==> config.mk <==
export PLATFORM = asap7
export DESIGN_NAME = struct_serializer
export DESIGN_NICKNAME = d
export VERILOG_FILES = /design/src/rtl/struct_serializer.sv
export SDC_FILE = /design/constraint.sdc
export NUM_CORES = 1
export LEC_CHECK = 0
export BUFFER_PORTS_ARGS = -buffer_cell BUFx2_ASAP7_75t_R
export CAP_MARGIN = 5
export CELL_PAD_IN_SITES_DETAIL_PLACEMENT = 1
export CELL_PAD_IN_SITES_GLOBAL_PLACEMENT = 2
export CORE_UTILIZATION = 38
export CORNER = TC
export DETAILED_ROUTE_END_ITERATION = 8
export GPL_TIMING_DRIVEN = 1
export PLACE_DENSITY_LB_ADDON = 0.1
export SYNTH_ARGS = -nofsm -noshare
export SYNTH_HDL_FRONTEND = slang
export SYNTH_SLANG_ARGS = --single-unit
==> constraint.sdc <==
# times in ps, capacitances in fF
create_clock -name clk -period 240 [get_ports clk]
set_input_delay 48 -clock clk [delete_from_list [all_inputs] [get_ports clk]]
set_output_delay 48 -clock clk [all_outputs]
set_load 1 [all_outputs]
==> src/rtl/struct_serializer.sv <==
// rtl/struct_serializer.sv - FIFO-buffered 64-bit struct to 32-bit word serializer (optional checksum: STRUCT_SERIALIZER_CHECKSUM_EN)
module struct_serializer #(
  parameter int DEPTH = 4
) (
  input  logic                     clk,
  input  logic                     rst_n,
  input  logic                     in_valid,
  output logic                     in_ready,
  input  logic [63:0]              in_struct,
  output logic                     out_valid,
  input  logic                     out_ready,
  output logic [31:0]              out_int,
  output logic [1:0]               out_idx,
  output logic                     out_last,
  output logic [$clog2(DEPTH):0]   level
);

  localparam int PW = $clog2(DEPTH);
  localparam int LW = PW + 1;

  typedef enum logic [1:0] {
    IDLE,
    SEND_A,
    SEND_B
`ifdef STRUCT_SERIALIZER_CHECKSUM_EN
    , SEND_C
`endif
  } state_t;

  state_t          state;
  logic [63:0]     mem [DEPTH];
  logic [PW-1:0]   wr_ptr;
  logic [PW-1:0]   rd_ptr;
  logic [LW-1:0]   level_next;
  logic [63:0]     head;
  logic            push;
  logic            pop;
  logic            last_xfer;
  logic [31:0]     hold_b;
`ifdef STRUCT_SERIALIZER_CHECKSUM_EN
  logic [31:0]     hold_a;
`endif

  assign head      = mem[rd_ptr];
  assign push      = in_valid & in_ready;
  assign last_xfer = out_valid & out_ready & out_last;

  // Pop when idle with data waiting, or when the final word of a struct leaves and another is queued
  always_comb begin
    pop = 1'b0;
    if (level != '0) begin
      if (state == IDLE) pop = 1'b1;
      else if (last_xfer) pop = 1'b1;
    end
  end

  // Occupancy after this edge; a simultaneous push and pop cancel out
  always_comb begin
    level_next = level;
    if (push && !pop)      level_next = level + LW'(1);
    else if (!push && pop) level_next = level - LW'(1);
  end

  // FIFO storage is written only on an accepted push; contents need no reset
  always_ff @(posedge clk) begin
    if (push) mem[wr_ptr] <= in_struct;
  end

  // FIFO pointers, level and registered in_ready; pointers wrap naturally since DEPTH is a power of two
  always_ff @(posedge clk or negedge rst_n) begin
    if (!rst_n) begin
      wr_ptr   <= '0;
      rd_ptr   <= '0;
      level    <= '0;
      in_ready <= 1'b0;
    end else begin
      if (push) wr_ptr <= wr_ptr + PW'(1);
      if (pop)  rd_ptr <= rd_ptr + PW'(1);
      level    <= level_next;
      in_ready <= (level_next < LW'(DEPTH));
    end
  end

  // Serializer FSM with registered word outputs; loading a new struct takes priority so streaming has no bubble
  always_ff @(posedge clk or negedge rst_n) begin
    if (!rst_n) begin
      state     <= IDLE;
      hold_b    <= '0;
`ifdef STRUCT_SERIALIZER_CHECKSUM_EN
      hold_a    <= '0;
`endif
      out_valid <= 1'b0;
      out_int   <= '0;
      out_idx   <= '0;
      out_last  <= 1'b0;
    end else if (pop) begin
      state     <= SEND_A;
      hold_b    <= head[31:0];
`ifdef STRUCT_SERIALIZER_CHECKSUM_EN
      hold_a    <= head[63:32];
`endif
      out_valid <= 1'b1;
      out_int   <= head[63:32];
      out_idx   <= 2'd0;
      out_last  <= 1'b0;
    end else if (last_xfer) begin
      state     <= IDLE;
      out_valid <= 1'b0;
      out_int   <= '0;
      out_idx   <= 2'd0;
      out_last  <= 1'b0;
    end else if (out_valid && out_ready) begin
      case (state)
        SEND_A: begin
          state   <= SEND_B;
          out_int <= hold_b;
          out_idx <= 2'd1;
`ifdef STRUCT_SERIALIZER_CHECKSUM_EN
          out_last <= 1'b0;
`else
          out_last <= 1'b1;
`endif
        end
`ifdef STRUCT_SERIALIZER_CHECKSUM_EN
        SEND_B: begin
          state    <= SEND_C;
          out_int  <= hold_a ^ hold_b;
          out_idx  <= 2'd2;
          out_last <= 1'b1;
        end
`endif
        default: ;
      endcase
    end
  end

endmodule

==> metrics.md, run 1 <==
| Metric | Value |
|---|---|
| Critical Path Source | `level[1]` |
| Syn Inst Count | `1522` |
| Largest net degree at the start of global routing | `34` |
| Setup CP Type | `reg -> reg` |
| Final hold violations | `0` |
| Post-DRT Antenna Nets | `0` |
| Number of remaining DRC errors | `0` |
| Total gr overflow | `0` |
| Hold Path Depth | `3` |
| Ant. Diodes | `0` |
| Place WS | `-28.68 ps` |
| Crit path DAT | `344 ps` |
| Register area | `103.1 um^2` |
| Crit. End Element | `flip-flop` |
| DP Cell Count | `1874` |
| CTS Buffer Depth | `3` |
| Die X | `roughly 26 um` |
| P&R area growth vs syn | `35.30%` |
| Fin cells | `~2200` |
| Switching portion of total power | `0.3439` |
| Core area | `568.4 um^2` |
| WHS Endpoint | `mem[3][16]` |
| Yosys reg bits | `~330` |
| Avg WL per Cell | `approximately 2.7 um` |
| Status | `finished with violations` |
| Commonest non-fill, non-tap cell in the layout | `DFFHQNx1` |
| Worst R2R End | `hold_b[23]` |
| Worst Hold Class | `in -> reg` |
| Routability cong. | `roughly 0.56` |
| Detailed Route WL | `6081 um` |
| DP HPWL | `3430 um` |
| TritonRoute pass-1 iters | `4` |
| Layout Skew | `a little under 10 ps` |
| Total CTS buffers | `20` |
| Worst rel slew slack | `0.8096` |
| Comb pwr share | `0.549` |
| First-pass GRT wire length | `~8400 um` |
| R2R Path Start | `level[1]` |
| Die height | `25.98 um` |
| DR vias | `15800` |
| Highest Clock Rate | `between 3 and 4 GHz` |
| Starting Density | `0.3844` |
| DRT iter0 DRCs | `302` |
| IO Pins | `108` |
| PortBufs | `between 100 and 150` |
| Failing checks | `negative setup slack` |
| H-tree levels | `1` |
| Sw Pwr | `4008 uW` |
| Final Setup Violations | `~340` |
| P_leak | `0.2811 uW` |
| Num rows | `88` |
| Worst Setup Start Kind | `flip-flop` |
| Leading cell types in the layout, fill and taps excluded | `DFFHQNx1, AO21x1, BUFx2` |
| Count of yosys warnings during synthesis | `1` |
| Setup slack after layout | `-33.91 ps` |
| Share of cells above drive strength 1 | `0.5535` |
| CTS Sinks | `331` |
| FILL cells | `approximately 3600` |
| Cell area after synthesis | `218.5 um^2` |
| Clk network pwr share | `0.109` |
| Reg clk slew, reported paths | `approximately 17 ps` |
| Die area | `between 600 and 700 um^2` |
| Vias in the first global route | `14510` |
| Maximum vdd drop | `10290 uV` |
| DR vias/cell | `approximately 7.1` |
| Worst-Skew Late Latency | `93 ps` |
| Cell Pwr Density | `39420 nW/um^2` |
| Tot GR Track Use | `0.1000` |
| Final slew viol count | `0` |
| Total of max-cap violations | `0` |
| Sequential power share | `0.341` |
| Critical Path RT | `310 ps` |
| Sequential area share after synthesis | `0.4717` |
| R2R Setup Slk | `-34 ps` |
| Tightest Pin Transition | `60.93 ps` |
| Cell count of the worst reg-to-reg path | `8` |
| Syn Area/Cell | `~0.14 um^2` |
| Tot Pwr | `11660 uW` |
| Tcrit/Tclk final | `1.141` |
| Multi-input logic area | `108.8 um^2` |
| CTS root buf | `BUFx8` |
| Hold Startpoint | `in_struct[16]` |
| RSZ-0062 raised after global routing | `yes` |
| CTS tree | `built` |
| Internal Dissipation | `7647 uW` |
| Critical-path maximum fanout | `6` |
| Fin nets | `2101` |
| Unique masters post-synth | `36` |
| Clock period minus worst slack | `around 270 ps` |
==> kinds of logic after synthesis <==
kind of cell	Yosys count	share of synthesized area
buffers and inverters	193	0.08861
other	2	0.0004003
XOR/XNOR	7	0.005205
AO/OA/AOI/OAI	552	0.2571
flip-flops	331	0.4717
AND/OR/NAND/NOR	437	0.1770
==> per-stage QoR <==
step / util / area [um^2] / setup TNS [ps] / hold slack, ps
finish: 0.5202 / 295.7 / -6078 / 2.381
global route: 0.5202 / 295.7 / -7847 / 0.1247
detailed placement: 0.4088 / 232.3 / -1480 / 60.95
floorplan: - / 222.7 / -354.1 / 26.84
CTS: 0.4849 / 275.6 / -4074 / 0.007931
global placement: 0.4088 / 232.3 / -1392 / 60.41
==> final cells by class <==
| cell class | count | share of cell area |
|---|---|---|
| clock buffer | 33 | 0.02663 |
| inverter | 76 | 0.01218 |
| tap | 176 | 0.01736 |
| tie | 76 | 0.01124 |
| timing repair buffer | 528 | 0.2153 |
| sequential | 331 | 0.3487 |
| clock inverter | 3 | 0.0008383 |
| multi-input combinational | 1000 | 0.3678 |
==> how the worst max path moves through the flow <==
stage / to / slack (ps) / cells past startpoint
global route: out_last / -38 / 4
floorplan: hold_b[14] / -14 / 6
finish: hold_b[23] / -34 / 8
detailed placement: hold_b[1] / -29 / 6
CTS: out_last / -35 / 4
global placement: hold_b[1] / -27 / 6
==> registers in the layout, indices dropped and copies added, names as in the netlist <==
| name | count |
|---|---|
| out_int | 32 |
| wr_ptr | 2 |
| hold_b | 32 |
| mem | 256 |
| out_idx | 1 |
| level | 3 |
| in_ready | 1 |
| state | 1 |
| out_valid | 1 |
| rd_ptr | 2 |
==> critical path, stage by stage (launching register included) <==
cell and delay, ps:
DFFASRHQNx1 60, BUFx3 22, AND3x4 31, AOI21x1 12
BUFx6f 24, BUFx6f 23, BUFx6f 19, OA211x2 39
AOI21x1 14
==> power by group through the flow <==
stage	registers, uW	logic [uW]	clock network [uW]
global route	4030	6660	1330
CTS	3880	5770	1280
detailed placement	3880	4690	0
floorplan	3790	4150	0
global placement	3880	4660	0
finish	3980	6400	1280
==> metal layers <==
metal / wire, um / vias to the layer above / part of all wire / track usage
M2: 2526 / 9147 / 0.42 / 0.2385
M6: 0 / 0 / 0 / 0
M7: 0 / - / 0 / 0
M1: - / 5993 / - / -
M3: 3127 / 576 / 0.51 / 0.2142
M4: 334 / 82 / 0.055 / 0.01605
M5: 92 / 0 / 0.015 / 0.01438
==> cells in the mapped netlist <==
master	n	area [um^2]
AOI221x1	1	0.2041
BUFx6f	12	1.750
XNOR2x1	1	0.1750
OR2x2	63	5.511
NOR2x1	262	22.92
AND3x4	1	0.2041
INVx4	1	0.08748
NAND2x2	1	0.1458
DFFHQNx1	256	74.65
OA21x2	1	0.1021
OAI22x1	31	4.520
BUFx2	24	1.750
BUFx12f	28	7.348
DFFASRHQNx1	75	28.43
OAI21x1	33	3.849
NAND2x1	34	2.974
AND2x4	3	0.4374
AND4x1	1	0.1021
OR3x2	1	0.1021
TIEHIx1	1	0.04374
AO21x2	142	14.49
XNOR2x2	6	0.9623
INVx1	71	3.106
TIELOx1	1	0.04374
OR3x1	1	0.08748
BUFx4f	15	1.750
AO221x1	1	0.1458
AO21x1	245	21.43
BUFx3	38	3.324
AND3x2	3	0.3062
INVx2	3	0.1750
AND2x2	66	5.774
AOI21x1	33	3.849
INVx3	1	0.07290
OA211x2	65	7.582
OR4x1	1	0.1021
==> repair_timing <==
action,CTS,global route
hold buffers,147,5
gates resized for setup,289,277
endpoints found under the setup margin,337,359
pin swaps,41,34
setup buffers,61,52
gates cloned,35,29
endpoints found under the hold margin,269,10
No activity file was read; power rests on OpenSTA's default activity.
==> run 2, diff against run 1 <==
- CORE_UTILIZATION: 38 -> 30
==> metrics.md, run 2 (synthesis results as in run 1) <==
| Metric | Value |
|---|---|
| WP buf/inv | `3 (was 4)` |
| Largest net degree at the start of global routing | `32 (was 34)` |
| Starting Density | `0.3034 (was 0.3844)` |
| Worst R2R End | `out_int[25] (was hold_b[23])` |
| DP Cell Count | `1939 (was 1874)` |
| DR vias/cell | `6.835 (was 7.107)` |
| RSZ-0062 raised after global routing | `yes (unchanged)` |
| Worst path max stage delay | `66 ps (was 60 ps)` |
| First-pass GRT wire length | `8804 um (was 8422 um)` |
| Worst Hold Class | `in -> reg (unchanged)` |
| Failing checks | `negative setup slack (unchanged)` |
| Post-DP Area | `234.3 um^2 (was 232.3 um^2)` |
| Slowest library cell on the worst path | `OA211x2 (was DFFASRHQNx1)` |
| Most frequent CP cell | `BUFx6f (unchanged)` |
| Fin nets | `2070 (was 2101)` |
| Flip-flop count of the largest register, all copies and words added | `256 (unchanged)` |
| CTS Sinks | `331 (unchanged)` |
| Vias in the first global route | `14440 (was 14510)` |
| M3 wire len | `3256 um (was 3127 um)` |
| Cell count of the worst reg-to-reg path | `6 (was 8)` |
| Tightest Pin Transition | `98.72 ps (was 60.93 ps)` |
| Total gr overflow | `0 (unchanged)` |
| Critical Path Stages | `6 (was 8)` |
| Total CTS buffers | `21 (was 20)` |
| CTS root buf | `BUFx8 (unchanged)` |
| Setup CP Type | `reg -> reg (unchanged)` |
| Final slew viol count | `0 (unchanged)` |
| Detailed Route WL | `6473 um (was 6081 um)` |
| Last element of the critical path | `out_int[25] (was hold_b[23])` |
| Commonest non-fill, non-tap cell in the layout | `DFFHQNx1 (unchanged)` |
| P_leak | `0.2728 uW (was 0.2811 uW)` |
| H-tree levels | `1 (unchanged)` |
| Ant. Diodes | `0 (unchanged)` |
| Hold Startpoint | `in_struct[34] (was in_struct[16])` |
| Core area | `720.3 um^2 (was 568.4 um^2)` |
| Num rows | `99 (was 88)` |
| Leading cell types in the layout, fill and taps excluded | `DFFHQNx1, AO21x1, BUFx2 (unchanged)` |
| FILL cells | `4120 (was 3569)` |
| R2R Path Start | `rd_ptr[1] (was level[1])` |
| Die X | `28.99 um (was 25.98 um)` |
| PortBufs | `106 (unchanged)` |
| Crit path DAT | `366 ps (was 344 ps)` |
| Place WS | `-26.11 ps (was -28.68 ps)` |
| Die area | `840.3 um^2 (was 674.9 um^2)` |
| Total of max-cap violations | `0 (unchanged)` |
| Critical-path cell list | `BUFx6f > INVx3 > BUFx6f > OA211x2 > AO21x1 > AO21x2 (was BUFx3 > AND3x4 > AOI21x1 > BUFx6f > BUFx6f > BUFx6f > OA211x2 > AOI21x1)` |
| Crit. End Element | `flip-flop (unchanged)` |
| Post-DRT Antenna Nets | `0 (unchanged)` |
| TritonRoute pass-1 iters | `4 (unchanged)` |
| Multi-input logic area | `108.0 um^2 (was 108.8 um^2)` |
| Most flops, register | `mem (unchanged)` |
| Cell Pwr Density | `39180 nW/um^2 (was 39420 nW/um^2)` |
| Final Setup Violations | `333 (was 338)` |
| Routability cong. | `0.5363 (was 0.5552)` |
| DRT M2 WL | `2842 um (was 2526 um)` |
| CTS Buffer Depth | `3 (unchanged)` |
| Register area | `103.1 um^2 (unchanged)` |
| Worst rel slew slack | `0.6915 (was 0.8096)` |
| Critical path's top delay family | `compound AO/OA/AOI/OAI gates (was buffers and inverters)` |
| Critical-path maximum fanout | `31 (was 6)` |
| M4 routed WL | `275 um (was 334 um)` |
| Tcrit/Tclk final | `1.183 (was 1.141)` |
| Status | `finished with violations (unchanged)` |
| Layout Skew | `9.334 ps (was 9.883 ps)` |
| Final hold violations | `0 (unchanged)` |
| Final instance area | `292.2 um^2 (was 295.7 um^2)` |
| P&R area growth vs syn | `33.72% (was 35.30%)` |
| Setup slack after layout | `-44.03 ps (was -33.91 ps)` |
| DP HPWL | `3666 um (was 3430 um)` |
| DRT iter0 DRCs | `260 (was 302)` |
| IO Pins | `108 (unchanged)` |
| Top flop regs | `mem x256, hold_b x32, out_int x32 (unchanged)` |
| Clock period minus worst slack | `284.0 ps (was 273.9 ps)` |
| R2R Setup Slk | `-44 ps (was -34 ps)` |
| Maximum vdd drop | `11220 uV (was 10290 uV)` |
| Fin cells | `2264 (was 2223)` |
| Share of cells above drive strength 1 | `0.5417 (was 0.5535)` |
| Worst Setup Start Kind | `flip-flop (unchanged)` |
| Tot GR Track Use | `0.08575 (was 0.1000)` |
| Highest Clock Rate | `3.521 GHz (was 3.651 GHz)` |
| Die height | `28.99 um (was 25.98 um)` |
| Critical Path Source | `rd_ptr[1] (was level[1])` |
| Critical Path RT | `322 ps (was 310 ps)` |
| DR vias | `15480 (was 15800)` |
| Reg clk slew, reported paths | `18 ps (was 17 ps)` |
| Avg WL per Cell | `2.859 um (was 2.735 um)` |
| Number of remaining DRC errors | `0 (unchanged)` |
| Worst-Skew Late Latency | `93 ps (about the same)` |
| CTS tree | `built (unchanged)` |
## run 2: changes by cell type in the layout (fill, tap and decap cells not counted), moves of 7 or more
cell / previous run / this run
BUFx12f: 85 / 69
BUFx2: 225 / 211
NOR2x2: 199 / 185
BUFx4f: 24 / 16
BUFx3: 122 / 129
NOR2x1: 63 / 77
## run 2: how the worst min path moves through the flow
stage                 end  slack, ps  cells after the start
2_1_floorplan   hold_b[0]         27                      0
3_3_place_gp    hold_b[0]         61                      1
3_5_place_dp   hold_b[29]         61                      1
4_1_cts        mem[1][31]        0.1                      3
5_1_grt        mem[1][34]         -1                      3
6_report       mem[1][34]          3                      3
## run 2: power by group
part	internal [uW]	switching [uW]	leakage, uW
Clock	684	616	0.0125
Sequential	3160	819	0.0722
Combinational	3620	2540	0.188
Total	7470	3980	0.273
## run 2: what timing repair did
item / 4_1_cts / 5_1_grt
gates cloned: 29 / 23
hold buffers: 138 / 4
hold endpoints to repair: 333 / 5
setup buffers: 59 / 45
pin swaps: 35 / 40
resized for setup: 236 / 251
setup endpoints to repair: 334 / 355
## run 2: worst min-delay path: stages
cell and delay [ps]:
BUFx2 15, BUFx2 22, AO21x1 22
## run 2: area by class of cell
cell class	instances	share of cell area
Clock buffer	32	0.02689
Clock inverter	5	0.001447
Tie cell	76	0.01138
Tap cell	248	0.02475
Inverter	76	0.01252
Timing Repair Buffer	496	0.2008
Sequential cell	331	0.3528
Multi-Input combinational cell	1000	0.3694
## run 2: metal layers
layer / track usage / up-vias / part of all wire
M1: - / 5933 / -
M6: 0 / 0 / 0
M4: 0.01307 / 87 / 0.042
M3: 0.1851 / 425 / 0.50
M2: 0.2040 / 9030 / 0.44
M7: 0 / - / 0
M5: 0.01207 / 0 / 0.015
## run 2: stage by stage
step / setup TNS, ps / power (uW) / hold slack, ps / util
2_1_floorplan: -354.1 / 7944 / 26.84 / -
3_3_place_gp: -2326 / 8603 / 60.58 / 0.3253
3_5_place_dp: -2186 / 8626 / 60.75 / 0.3253
4_1_cts: -3108 / 10820 / 0.1419 / 0.3799
5_1_grt: -7040 / 11850 / -1.021 / 0.4057
6_report: -4804 / 11450 / 3.268 / 0.4057
==> run 3, diff against run 2 <==
- CORE_ASPECT_RATIO: unset -> 1.2
==> metrics.md, run 3 (synthesis results as in run 1) <==
| Metric | Value |
|---|---|
| M3 usage | `0.1725 (was 0.1851)` |
| CTS root buf | `BUFx8 (unchanged)` |
| Final core utilization | `0.3973 (was 0.4057)` |
| Gr busiest metal | `M2 (unchanged)` |
| Grt M4 use | `0.01157 (was 0.01307)` |
| CTS Buffer Depth | `3 (unchanged)` |
| Final hold violations | `0 (unchanged)` |
| Flip-flop count of the largest register, all copies and words added | `256 (unchanged)` |
| Post-DRT Antenna Nets | `0 (unchanged)` |
| Core area | `723.1 um^2 (was 720.3 um^2)` |
| Critical Path RT | `311 ps (was 322 ps)` |
| First-pass GRT wire length | `8524 um (was 8804 um)` |
| FILL cells | `4112 (was 4120)` |
| DP HPWL | `3715 um (was 3666 um)` |
| IO Pins | `108 (unchanged)` |
| Final slew viol count | `0 (unchanged)` |
| Failing checks | `negative setup slack (unchanged)` |
| P&R area growth vs syn | `31.48% (was 33.72%)` |
| Critical-path maximum fanout | `7 (was 31)` |
| CTS tree | `built (unchanged)` |
| DR vias | `15170 (was 15480)` |
| DP Cell Count | `1922 (was 1939)` |
| Avg WL per Cell | `2.796 um (was 2.859 um)` |
| Leading cell types in the layout, fill and taps excluded | `DFFHQNx1, AO21x1, BUFx2 (unchanged)` |
| Tcrit/Tclk final | `1.137 (was 1.183)` |
| H-tree levels | `1 (unchanged)` |
| DR vias/cell | `6.851 (was 6.835)` |
| Setup CP Type | `reg -> reg (unchanged)` |
| Worst-Skew Late Latency | `93 ps (about the same)` |
| Top flop regs | `mem x256, hold_b x32, out_int x32 (unchanged)` |
| Total of max-cap violations | `0 (unchanged)` |
| Tot GR Track Use | `0.08188 (was 0.08575)` |
| Fin nets | `2050 (was 2070)` |
| Tightest Pin Transition | `66.19 ps (was 98.72 ps)` |
| Fin cells | `2214 (was 2264)` |
| Reg clk slew, reported paths | `16 ps (was 18 ps)` |
| PortBufs | `106 (unchanged)` |
| Die height | `31.56 um (was 28.99 um)` |
| Setup slack after layout | `-32.88 ps (was -44.03 ps)` |
| Grt M2 use | `0.1969 (was 0.2040)` |
| RSZ-0062 raised after global routing | `yes (unchanged)` |
| Share of cells above drive strength 1 | `0.5251 (was 0.5417)` |
| Largest net degree at the start of global routing | `34 (was 32)` |
| Commonest non-fill, non-tap cell in the layout | `DFFHQNx1 (unchanged)` |
| Most flops, register | `mem (unchanged)` |
| Starting Density | `0.3022 (was 0.3034)` |
| Final Setup Violations | `292 (was 333)` |
| Routability cong. | `0.5619 (was 0.5363)` |
| Layout Skew | `9.761 ps (was 9.334 ps)` |
| Total CTS buffers | `21 (unchanged)` |
| Clock period minus worst slack | `272.9 ps (was 284.0 ps)` |
| Num rows | `109 (was 99)` |
| Worst Hold Class | `in -> reg (unchanged)` |
| Number of remaining DRC errors | `0 (unchanged)` |
| Crit path DAT | `344 ps (was 366 ps)` |
| Cell Pwr Density | `39340 nW/um^2 (was 39180 nW/um^2)` |
| Final TNS setup | `-3777 ps (was -4804 ps)` |
| Crit. End Element | `flip-flop (unchanged)` |
| Worst Setup Start Kind | `flip-flop (unchanged)` |
| Total gr overflow | `0 (unchanged)` |
| CTS Sinks | `331 (unchanged)` |
| Vias in the first global route | `14250 (was 14440)` |
| TritonRoute pass-1 iters | `3 (was 4)` |
| P_leak | `0.2662 uW (was 0.2728 uW)` |
| Highest Clock Rate | `3.665 GHz (was 3.521 GHz)` |
| Die X | `26.64 um (was 28.99 um)` |
| Ant. Diodes | `0 (unchanged)` |
| Die area | `840.7 um^2 (was 840.3 um^2)` |
| Status | `finished with violations (unchanged)` |
| Maximum vdd drop | `8549 uV (was 11220 uV)` |
| Worst rel slew slack | `0.7932 (was 0.6915)` |
| DRT iter0 DRCs | `302 (was 260)` |
| Detailed Route WL | `6191 um (was 6473 um)` |
==> run 3: path summary, 6_finish.rpt <==
| path | start | to | slack (ps) | depth (start not counted) |
|---|---|---|---|---|
| setup / recovery | out_idx[0] | level[0] | -33 | 6 |
| hold / removal | in_struct[7] | mem[3][7] | 6 | 3 |
| hold reg to reg | hold_b[20] | hold_b[20] | 60 | 1 |
| min in group asynchronous | rst_n | hold_b[5] | 21 | 4 |
| setup reg to reg | out_idx[0] | level[0] | -33 | 6 |
| max in group asynchronous | rst_n | out_int[28] | 185 | 4 |
==> run 3: layout make-up <==
cell class / instances / area (um^2) / share of cell area
Multi-Input combinational cell: 999 / 106.7 / 0.3713
Sequential cell: 331 / 103.1 / 0.3588
Timing Repair Buffer: 477 / 55.87 / 0.1945
Clock buffer: 36 / 8.369 / 0.02913
Tap cell: 218 / 6.357 / 0.02213
Inverter: 76 / 3.543 / 0.01233
Tie cell: 76 / 3.324 / 0.01157
Clock inverter: 1 / 0.07290 / 0.0002537
==> run 3: metal layers <==
layer	wire length, um	vias to the layer above
M1	-	5890
M2	2704	8763
M3	3101	418
M4	248	94
M5	130	2
M6	0	2
M7	6	-
==> run 3: per-stage QoR <==
stage	worst slack, ps	total power [uW]	cell area [um^2]	hold slack (ps)
after floorplan	-13.59	7944	222.7	26.84
after global placement	-23.52	8641	234.6	58.35
after detailed placement	-24.49	8663	234.6	57.98
after CTS	-31.62	10700	268.5	0.08107
after global routing	-39.67	11730	287.3	0.3355
final	-32.88	11300	287.3	5.758
==> run 3: worst max-delay path: stages, from the launching register on <==
cell	delay (ps)
DFFASRHQNx1	61
BUFx3	27
OR3x2	41
BUFx6f	21
AO21x2	43
BUFx6f	30
XNOR2x2	28
==> run 3: repair_timing <==
| action | in CTS | in global routing |
|---|---|---|
| cloned | 23 | 33 |
| resized for setup | 187 | 238 |
| endpoints found under the setup margin | 326 | 323 |
| hold buffers | 134 | 6 |
| setup buffers | 44 | 15 |
| endpoints found under the hold margin | 266 | 11 |
| pin swaps | 17 | 33 |
==> run 3: where the power goes <==
part           switching [uW]  internal [uW]
Clock                     593            716
Sequential                800           3170
Combinational            2480           3540
Total                    3880           7430
